$ cat src/rtl/sfp_ctrl.sv
// Row-sequencing FSM for a split-core normalizer: accumulate, sync with peer, exchange, divide.
// Define SFP_CTRL_TIMEOUT_EN to abort a stalled peer wait into DONE after TMO_CYC cycles.
module sfp_ctrl #(
  parameter int unsigned LEN_W   = 4,
  parameter int unsigned TMO_CYC = 64
) (
  input  logic             clk,
  input  logic             reset,
  input  logic             start,
  input  logic [LEN_W-1:0] len,
  input  logic             psum_valid,
  output logic             psum_rd,
  output logic             acc,
  output logic             div,
  output logic             fifo_ext_rd,
  input  logic             peer_rdy_in,
  output logic             peer_rdy_out,
  output logic             sfp_wr,
  output logic             busy,
  output logic             done,
  output logic [2:0]       state,
  output logic             timeout
);

  typedef enum logic [2:0] {
    StIdle = 3'd0,
    StAcc  = 3'd1,
    StSync = 3'd2,
    StXchg = 3'd3,
    StDiv  = 3'd4,
    StDone = 3'd5
  } state_e;

  state_e         state_q, state_d;
  logic [LEN_W:0] cnt_q, cnt_d, cnt_inc;
  logic [LEN_W:0] len_q, len_d;
  logic           sfp_wr_q;

`ifdef SFP_CTRL_TIMEOUT_EN
  localparam int unsigned TmoW = $clog2(TMO_CYC + 1);
  localparam logic [TmoW-1:0] TmoLast = TmoW'(TMO_CYC - 1);
  logic [TmoW-1:0] tmo_q, tmo_d;
  logic            timeout_q, timeout_d;
`else
  logic unused_tmo;
  assign unused_tmo = ^TMO_CYC;
`endif

  assign cnt_inc = cnt_q + 1'b1;

  always_comb begin
    state_d      = state_q;
    cnt_d        = cnt_q;
    len_d        = len_q;
    acc          = 1'b0;
    div          = 1'b0;
    psum_rd      = 1'b0;
    fifo_ext_rd  = 1'b0;
    peer_rdy_out = 1'b0;
    done         = 1'b0;
`ifdef SFP_CTRL_TIMEOUT_EN
    tmo_d        = '0;
    timeout_d    = timeout_q;
`endif
    case (state_q)
      StIdle: begin
        if (start) begin
          // len of zero encodes a full 2**LEN_W-row job
          len_d   = (len == '0) ? {1'b1, {LEN_W{1'b0}}} : {1'b0, len};
          cnt_d   = '0;
          state_d = StAcc;
`ifdef SFP_CTRL_TIMEOUT_EN
          timeout_d = 1'b0;
`endif
        end
      end
      StAcc: begin
        acc     = psum_valid;
        psum_rd = psum_valid;
        if (psum_valid) begin
          cnt_d = cnt_inc;
          if (cnt_inc == len_q) state_d = StSync;
        end
      end
      StSync: begin
        peer_rdy_out = 1'b1;
        if (peer_rdy_in) begin
          cnt_d   = '0;
          state_d = StXchg;
        end
`ifdef SFP_CTRL_TIMEOUT_EN
        else if (tmo_q == TmoLast) begin
          timeout_d = 1'b1;
          state_d   = StDone;
        end else begin
          tmo_d = tmo_q + 1'b1;
        end
`endif
      end
      StXchg: begin
        fifo_ext_rd = 1'b1;
        if (cnt_inc == len_q) begin
          cnt_d   = '0;
          state_d = StDiv;
        end else begin
          cnt_d = cnt_inc;
        end
      end
      StDiv: begin
        div     = psum_valid;
        psum_rd = psum_valid;
        if (psum_valid) begin
          if (cnt_inc == len_q) begin
            cnt_d   = '0;
            state_d = StDone;
          end else begin
            cnt_d = cnt_inc;
          end
        end
      end
      StDone: begin
        done    = 1'b1;
        state_d = StIdle;
      end
      default: state_d = StIdle;
    endcase
  end

  always_ff @(posedge clk) begin
    if (reset) begin
      state_q  <= StIdle;
      cnt_q    <= '0;
      len_q    <= '0;
      sfp_wr_q <= 1'b0;
    end else begin
      state_q  <= state_d;
      cnt_q    <= cnt_d;
      len_q    <= len_d;
      sfp_wr_q <= div;
    end
  end

`ifdef SFP_CTRL_TIMEOUT_EN
  always_ff @(posedge clk) begin
    if (reset) begin
      tmo_q     <= '0;
      timeout_q <= 1'b0;
    end else begin
      tmo_q     <= tmo_d;
      timeout_q <= timeout_d;
    end
  end
  assign timeout = timeout_q;
`else
  assign timeout = 1'b0;
`endif

  assign sfp_wr = sfp_wr_q;
  assign busy   = (state_q != StIdle);
  assign state  = state_q;

endmodule

$ cat config.mk
export PLATFORM = asap7
export DESIGN_NAME = sfp_ctrl
export DESIGN_NICKNAME = d
export VERILOG_FILES = /design/src/rtl/sfp_ctrl.sv
export SDC_FILE = /design/constraint.sdc
export NUM_CORES = 1
export LEC_CHECK = 0
export BUFFER_PORTS_ARGS = -buffer_cell BUFx2_ASAP7_75t_R
export CAP_MARGIN = 20
export CORE_MARGIN = 1.2
export CORE_UTILIZATION = 50
export CORNER = BC
export DETAILED_ROUTE_END_ITERATION = 7
export GPL_TIMING_DRIVEN = 0
export PLACE_DENSITY = 0.72
export SYNTH_ARGS = -nofsm -noshare
export SYNTH_HDL_FRONTEND = slang
export SYNTH_SLANG_ARGS = --single-unit
$ cat constraint.sdc
# times in ps, capacitances in fF
create_clock -name clk -period 257 [get_ports clk]
set_input_delay 38.55 -clock clk [delete_from_list [all_inputs] [get_ports clk]]
set_output_delay 38.55 -clock clk [all_outputs]
set_load 10 [all_outputs]
==> results.md, run 1 <==
- 1st-pass router iterations: 3
- First-pass GRT wire length: 523 um
- Final Hold Vio Count: 0
- Total number of vias: 1263
- Count leader, synth: INVx1
- Post-CTS Resized: 0
- WS Path Type: flip-flop to primary output
- Worst ir drop on vdd: 8.85 mV
- Final wirelength: 310 um
- Max cap viols: 0
- Clock root buffer: BUFx2
- H-Tree Depth: 1
- # DRC: 0
- Via density: 6.51
- Final min period: 244 ps
- Slowest CP cell: DFFHQNx1
- # hold bufs at CTS: 0
- Pin count of the biggest net entering global routing: 11
- Largest cells by area after synthesis: DFFHQNx1 (26%), AND3x1 (6.6%), AND2x2 (5.5%), INVx1 (4.4%), OR4x1 (3.9%)
- Drt wl/cell: 1.60 um
- Cell area after synthesis: 15.9 um2
- RSZ-0062 raised after global routing: no
- Nets: 164
- Placer Congestion: 0.464
- Final Skew: 2.20 ps
- Fmax: 4100 MHz
- Avg Cell Area, Syn: 0.120 um2
- Setup Buffers After CTS: 0
- Die Y: 8.04 um
- # rows: 20
- Worst-Margin Slew: 48.9 ps
- Top-area cell type share of the netlist area: 0.257
- Initial Utilization: 0.529
- Static leakage: 12.0 nW
- Setup TNS: 0 ps
- Post-synth top cells: INVx1 (16), DFFHQNx1 (14), AND3x1 (12), AND2x2 (10), BUFx2 (8)
- Worst-path cell chain: BUFx2 > INVx1 > BUFx2 > AND4x1 > AO21x1 > BUFx2
- Count of buffers from port buffering: 18
- Ant diodes: 0
- Pwr Density: 27400 nW/um2
- Status: finished clean
- Synth area leader: DFFHQNx1
- CORE AREA: 30.0 um2
- DRT iter0 DRCs: 15
- CTS Sinks: 14
- Slew HR: 0.847
- Total die area: 64.6 um2
- CP dominant cell by count: BUFx2
- Yosys synthesis warning count: 1
- Sequential cell area: 4.08 um2
- Startpoint Class: flip-flop
- Vias in the first global route: 1228
- Synth-to-Final Area Change: 17.7%
- Slowest stage delay, CP: 36 ps
- Post-DP HPWL: 247 um
- Setup ws final: 13.3 ps
- Synth Register Bits: 14
- WP data required: 218 ps
- Netlist cell types: 39
- Hold crit path type: input pin to flip-flop
- Post-Syn Instances: 132
- IO Pins: 21
- ANT nets after route: 0
- Final worst path period share: 0.948
- Syn Nets: 141
- Fraction of registers with async set or reset after synthesis: 0
- Num CTS Buffers: 3
- Multi-input combinational cell area: 10.2 um2
- Crit path DAT: 205 ps
- Register area share after synthesis: 0.257
- Max Slew Vio Count: 0
- CP endpoint kind: primary output
- Clock Latency Late Sink: 32 ps
- Fill cells: 167
- Overall Global Routing Usage: 0.0594
- # setup viols final: 0
- CP max FO: 10
- CTS clk-pin slew, worst paths: 20 ps
- Grt ovf: 0
- Die W: 8.04 um
- CTS tree: done
- Share of cells above drive strength 1: 0.429
- Dpl ws: 26.1 ps
- Clock buffer depth: 2
- Top_reg_cell synth: DFFHQNx1
sequential cells by signal, indices dropped and copies added (netlist names):
signal / flops
cnt_q: 5
sfp_wr: 1
state: 3
len_q: 5
metrics by stage:
stage          std cells   util  hold slack (ps)  total power [mW]  instance area, um2
2_1_floorplan        132      -             38.0             0.416                15.9
3_3_place_gp         190  0.612             48.1             0.458                18.4
3_5_place_dp         190  0.612             48.7             0.460                18.4
4_1_cts              194  0.623             19.7             0.513                18.7
5_1_grt              194  0.623             19.6             0.530                18.7
6_report             194  0.623             19.4             0.512                18.7
power by group:
group / switching [mW] / total [mW] / internal (mW)
clock network: 0.0298 / 0.0549 / 0.0251
logic: 0.203 / 0.340 / 0.137
registers: 0.00950 / 0.117 / 0.108
total: 0.242 / 0.512 / 0.270
final cells by class:
| cell class | count | area share |
|---|---|---|
| Inverter | 16 | 0.0374 |
| Tap cell | 40 | 0.0624 |
| Tie cell | 1 | 0.00234 |
| Clock buffer | 4 | 0.0179 |
| Multi-Input combinational cell | 90 | 0.545 |
| Sequential cell | 14 | 0.218 |
| Buffer | 11 | 0.0468 |
| Timing Repair Buffer | 18 | 0.0701 |
worst paths after layout:
kind / from / to / slack (ps) / cells past startpoint
worst max-delay path: state[0] / psum_rd / 13 / 6
worst min-delay path: reset / state[0] / 19 / 2
worst max register to register: cnt_q[2] / cnt_q[1] / 31 / 6
worst min register to register: len_q[4] / len_q[4] / 49 / 2
cell families (layout without fill, tap and decap cells):
family                    count (synthesis)  count (layout)  synth area share
AOI/OAI and AO/OA                        30              30             0.246
xor gates and xnor gates                  7               7            0.0734
buffers and inverters                    27              49            0.0991
DFF                                      14              14             0.257
other                                     1               1           0.00275
and+or+nand+nor                          53              53             0.322
cell usage in the layout, fill, tap and decap left out, types with 3 or more instances in the layout:
master / netlist / layout
AND3x1: 12 / 12
OA211x2: 5 / 5
DFFHQNx1: 14 / 14
OA21x2: 3 / 3
NAND2x1: 6 / 6
OR4x1: 6 / 6
BUFx2: 8 / 29
AO21x1: 5 / 5
INVx1: 16 / 16
OR3x1: 4 / 4
OR5x1: 4 / 4
AND4x1: 3 / 3
AOI21x1: 3 / 3
AND2x2: 10 / 10
XNOR2x2: 3 / 3
per-layer routing:
| metal | vias to the layer above | wire length (um) | track usage |
|---|---|---|---|
| M1 | 514 | - | - |
| M2 | 668 | 114 | 0.122 |
| M3 | 61 | 154 | 0.121 |
| M4 | 20 | 22 | 0.0180 |
| M5 | 0 | 18 | 0.0279 |
| M6 | 0 | 0 | 0 |
| M7 | - | 0 | 0 |
worst max-delay path: cells and delay by family (launching register included):
family                 cells  cell delay [ps]
buffers and inverters      4               95
AOI/OAI and AO/OA          1               12
DFF                        1               36
and+or+nand+nor            1               27
(Power assumes the default switching activity.)
==> run 2: changes to the inputs <==
--- a/config.mk
+++ b/config.mk
@@ -7,12 +7,12 @@
 export LEC_CHECK = 0
 export BUFFER_PORTS_ARGS = -buffer_cell BUFx2_ASAP7_75t_R
 export CAP_MARGIN = 20
-export CORE_MARGIN = 1.2
-export CORE_UTILIZATION = 50
+export CORE_MARGIN = 1
+export CORE_UTILIZATION = 38
 export CORNER = BC
 export DETAILED_ROUTE_END_ITERATION = 7
 export GPL_TIMING_DRIVEN = 0
-export PLACE_DENSITY = 0.72
+export PLACE_DENSITY = 0.57
 export SYNTH_ARGS = -nofsm -noshare
 export SYNTH_HDL_FRONTEND = slang
 export SYNTH_SLANG_ARGS = --single-unit
==> results.md, run 2 (synthesized netlist as in run 1, its figures left out) <==
- Status: finished clean
- Crit Reg-Reg Startpoint: cnt_q[2]
- Total die area: 71.7 um2 (+11%)
- H-Tree Depth: 1 (unchanged)
- Initial Utilization: 0.398 (-0.131)
- CTS clk-pin slew, worst paths: 21 ps (about the same)
- Clock Latency Late Sink: 32 ps (about the same)
- Crit path DAT: 204 ps (about the same)
- Final worst path period share: 0.945 (-0.00309)
- RR Endpoint: cnt_q[1]
- Via density: 6.26 (-3.9%)
- Vias in the first global route: 1197 (-2.5%)
- Placed Area: 18.5 um2 (+0.95%)
- Clock buffer depth: 2 (unchanged)
- Critical Path Sink: psum_rd
- Setup Buffers After CTS: 0 (unchanged)
- Crit path from: state[0]
- Share of cells above drive strength 1: 0.429 (unchanged)
- Placer Congestion: 0.461 (-0.60%)
- Dpl ws: 27.1 ps (+0.970 ps)
- Static leakage: 12.0 nW (unchanged)
- R2R depth: 6 (unchanged)
- # DRC: 0 (unchanged)
- Grt ovf: 0 (unchanged)
- Drt wl/cell: 1.54 um (-3.9%)
- Fmax: 4120 MHz (+0.33%)
- Hold crit path type: input pin to flip-flop
- Final Hold Vio Count: 0 (unchanged)
- Logic pwr share: 0.663 (about the same)
- Count of buffers from port buffering: 18 (unchanged)
- Pin count of the biggest net entering global routing: 11 (unchanged)
- # hold bufs at CTS: 0 (unchanged)
- WS Path Type: flip-flop to primary output
- Die Y: 8.47 um (+5.3%)
- P_sw: 0.240 mW (-0.90%)
- Register-to-Register Setup Slack: 30 ps (about the same)
- CP endpoint kind: primary output
- IO Pins: 21 (unchanged)
- Overall Global Routing Usage: 0.0574 (-0.00203)
- M3 Routed Length: 145 um (-5.8%)
- Num CTS Buffers: 3 (unchanged)
- ANT nets after route: 0 (unchanged)
- Setup ws final: 14.1 ps (+0.795 ps)
- Most common cell after layout, fill and taps aside: BUFx2
- CORE AREA: 39.9 um2 (+33%)
- Final min period: 243 ps (-0.795 ps)
- DR WL M4: 26 um (+18%)
- Die W: 8.47 um (+5.3%)
- Design area: 18.9 um2 (+0.94%)
- RSZ-0062 raised after global routing: no
- DRT iter0 DRCs: 24 (+9)
- Setup TNS: 0 ps (unchanged)
- CP max FO: 10 (unchanged)
- Synth-to-Final Area Change: 18.8%
- First-pass GRT wire length: 518 um (-0.96%)
- Sw Ratio: 0.471 (-0.00224)
- Clock group share of total power: 0.107 (about the same)
- CTS Sinks: 14 (unchanged)
- CTS tree: done
- Startpoint Class: flip-flop
- Post-DP HPWL: 239 um (-3.0%)
- Total number of vias: 1251 (-0.95%)
- 1st-pass router iterations: 2 (-1)
- Post-CTS Resized: 0 (unchanged)
- M2 WL: 121 um (+6.1%)
- Slew HR: 0.846 (-0.00104)
- Final Skew: 2.19 ps (-0.0140 ps)
- Max Slew Vio Count: 0 (unchanged)
- Seq pwr share: 0.230 (about the same)
- Ant diodes: 0 (unchanged)
- Final wirelength: 307 um (-0.97%)
- Most frequent cells in the layout: BUFx2 (29), INVx1 (16), DFFHQNx1 (14)
- # rows: 23 (+15%)
- Worst-Margin Slew: 49.2 ps (+0.332 ps)
- Clock root buffer: BUFx2
- WP data required: 218 ps (about the same)
- Pwr Density: 27000 nW/um2 (-1.4%)
- Nets: 164 (unchanged)
- # setup viols final: 0 (unchanged)
- Overall power: 0.510 mW (-0.43%)
- Worst ir drop on vdd: 5.34 mV (-40%)
- Int Power: 0.270 mW (about the same)
- Max cap viols: 0 (unchanged)
## run 2: cell counts in the layout (fill, tap and decap cells not counted)
No cell type changed its count.
## run 2: layout make-up
class | instances | area, um2
buffer | 11 | 0.875
tap | 46 | 1.34
tie | 1 | 0.0437
multi-input combinational | 90 | 10.2
fill | 219 | 21.0
sequential | 14 | 4.08
inverter | 16 | 0.700
timing repair buffer | 18 | 1.31
clock buffer | 4 | 0.335
## run 2: routing by layer
layer / track usage / part of all wire
M2: 0.125 / 0.39
M3: 0.113 / 0.47
M4: 0.0186 / 0.085
M5: 0.0233 / 0.046
M6: 0 / 0
M7: 0 / 0
## run 2: power by group through the flow
stage	sequential (mW)	combinational (mW)	clock [mW]
after detailed placement	0.121	0.338	0
after CTS	0.117	0.339	0.0560
after floorplan	0.120	0.297	0
after global placement	0.121	0.338	0
after global routing	0.118	0.351	0.0581
final	0.117	0.338	0.0546
## run 2: critical path, cell delays in order (launching register included)
cell	delay (ps)
DFFHQNx1	36
BUFx2	22
INVx1	18
BUFx2	28
AND4x1	27
AO21x1	13
BUFx2	25
## run 2: how the worst min path moves through the flow
stage	startpoint	to	slack (ps)	cells after the start
global route	reset	len_q[4]	21	2
global placement	len_q[4]	len_q[4]	48	2
finish	reset	len_q[4]	20	2
floorplan	psum_valid	sfp_wr	38	1
detailed placement	len_q[4]	len_q[4]	49	2
CTS	reset	state[0]	20	2
## run 2: metrics by stage
step	hold slack (ps)	utilization	std cells
3_3_place_gp	48.4	0.465	196
2_1_floorplan	38.0	-	132
6_report	20.1	0.473	200
3_5_place_dp	48.7	0.465	196
4_1_cts	20.3	0.473	200
5_1_grt	21.2	0.473	200
==> run 3: changes to the inputs <==
--- a/config.mk
+++ b/config.mk
@@ -5,7 +5,7 @@
 export SDC_FILE = /design/constraint.sdc
 export NUM_CORES = 1
 export LEC_CHECK = 0
-export BUFFER_PORTS_ARGS = -buffer_cell BUFx2_ASAP7_75t_R
+export BUFFER_PORTS_ARGS = -buffer_cell BUFx4_ASAP7_75t_R
 export CAP_MARGIN = 20
 export CORE_MARGIN = 1
 export CORE_UTILIZATION = 38
==> results.md, run 3 (synthesized netlist as in run 1, its figures left out) <==
- M2 usage: 0.136 (+0.0112)
- Clock buffer depth: 2 (unchanged)
- Placer Congestion: 0.464 (+0.69%)
- Max cap viols: 0 (unchanged)
- Final Hold Vio Count: 0 (unchanged)
- Drt wl/cell: 1.61 um (+4.6%)
- DRT iter0 DRCs: 47 (+96%)
- Most common cell after layout, fill and taps aside: BUFx4
- H-Tree Depth: 1 (unchanged)
- Pin count of the biggest net entering global routing: 11 (unchanged)
- Grt M3 use: 0.109 (-0.00417)
- GRT M4 Usage: 0.0180 (-0.000600)
- RR Endpoint: cnt_q[1]
- Via density: 6.35 (+1.5%)
- CTS tree: done
- Critical Path Sink: psum_rd
- Overall Global Routing Usage: 0.0590 (+0.00157)
- Crit Reg-Reg Startpoint: cnt_q[2]
- Initial Utilization: 0.398 (unchanged)
- CP endpoint kind: primary output
- CTS Sinks: 14 (unchanged)
- Setup Buffers After CTS: 0 (unchanged)
- Total die area: 71.7 um2 (unchanged)
- Total number of vias: 1270 (+1.5%)
- # hold bufs at CTS: 0 (unchanged)
- Layout Cells excl Fill: 200 (unchanged)
- WP data required: 218 ps (about the same)
- Nets: 164 (unchanged)
- Startpoint Class: flip-flop
- Register-to-Register Setup Slack: 29 ps (about the same)
- Clock Latency Late Sink: 32 ps (about the same)
- Worst Hold Path Cells: 2 (unchanged)
- Dpl cells: 196 (unchanged)
- IO Pins: 21 (unchanged)
- Vias in the first global route: 1163 (-2.8%)
- Num CTS Buffers: 3 (unchanged)
- Pwr Density: 27000 nW/um2 (about the same)
- Final min period: 243 ps (+0.415 ps)
- CORE AREA: 39.9 um2 (unchanged)
- 1st-pass router iterations: 2 (unchanged)
- Ant diodes: 0 (unchanged)
- Max Slew Vio Count: 0 (unchanged)
- R2R depth: 6 (unchanged)
- Fill cells: 218 (-0.46%)
- Final Skew: 2.30 ps (+0.110 ps)
- Die Y: 8.47 um (unchanged)
- Final worst path period share: 0.947 (+0.00162)
- Slew HR: 0.847 (+0.00124)
- Busiest grt layer: M2
- Synth-to-Final Area Change: 22.1%
- Post-CTS Resized: 0 (unchanged)
- Status: finished clean
- Share of cells above drive strength 1: 0.429 (unchanged)
- Static leakage: 12.6 nW (+5.1%)
- CP max FO: 10 (unchanged)
- Final wirelength: 321 um (+4.6%)
- # rows: 23 (unchanged)
- # DRC: 0 (unchanged)
- Most frequent cells in the layout: BUFx4 (18), INVx1 (16), DFFHQNx1 (14)
- First-pass GRT wire length: 525 um (+1.4%)
- # setup viols final: 0 (unchanged)
- Setup TNS: 0 ps (unchanged)
- Worst-Margin Slew: 48.8 ps (-0.396 ps)
- Crit path from: state[0]
- Count of buffers from port buffering: 18 (unchanged)
- WS Path Type: flip-flop to primary output
- CTS clk-pin slew, worst paths: 20 ps (about the same)
- Clock root buffer: BUFx2
- Hold crit path type: input pin to flip-flop
- Crit path DAT: 205 ps (about the same)
- Post-DP HPWL: 244 um (+2.0%)
- Die W: 8.47 um (unchanged)
- Fmax: 4110 MHz (-0.17%)
- RSZ-0062 raised after global routing: no
- ANT nets after route: 0 (unchanged)
- Worst ir drop on vdd: 4.44 mV (-17%)
- Grt ovf: 0 (unchanged)
## run 3: changes by cell type in the layout (fill, tap and decap cells not counted)
cell	previous run	this run
BUFx2	29	11
BUFx4	0	18
## run 3: worst min-delay path by stage
stage | from | to
final | reset | len_q[4]
after global routing | reset | state[2]
after CTS | reset | len_q[4]
after detailed placement | len_q[4] | len_q[4]
after global placement | len_q[4] | len_q[4]
after floorplan | psum_valid | sfp_wr
## run 3: worst max-delay path, stage by stage (launching register included)
cell	delay, ps
DFFHQNx1	36
BUFx2	23
INVx1	20
BUFx2	28
AND4x1	27
AO21x1	12
BUFx4	24
## run 3: final cells by class
type | instances | area [um2] | share of cell area
tie cells | 1 | 0.0437 | 0.00225
repair buffers | 18 | 1.84 | 0.0947
multi-input cells | 90 | 10.2 | 0.525
clock buffers | 4 | 0.335 | 0.0173
flip-flops and latches | 14 | 4.08 | 0.210
inverters | 16 | 0.700 | 0.0361
well taps | 46 | 1.34 | 0.0691
plain buffers | 11 | 0.875 | 0.0451
## run 3: power by group
group	switching, mW	internal [mW]	total (mW)	leakage [nW]
combinational	0.203	0.149	0.352	10.1
clock	0.0300	0.0252	0.0552	0.217
sequential	0.00946	0.108	0.117	2.29
total	0.243	0.282	0.525	12.6
## run 3: through the flow
step           setup slack [ps]   util  area, um2  power, mW  hold WS, ps
6_report                   13.7  0.486       19.4      0.525         20.5
5_1_grt                    6.85  0.486       19.4      0.542         20.3
4_1_cts                    13.6  0.486       19.4      0.527         19.3
3_5_place_dp               25.6  0.478       19.1      0.473         48.3
3_3_place_gp               27.4  0.478       19.1      0.471         48.3
2_1_floorplan              12.2      -       15.9      0.416         38.0
## run 3: layer usage
| layer | vias to the layer above | wire [um] |
|---|---|---|
| M1 | 515 | - |
| M2 | 670 | 130 |
| M3 | 65 | 153 |
| M4 | 20 | 20 |
| M5 | 0 | 16 |
| M6 | 0 | 0 |
| M7 | - | 0 |
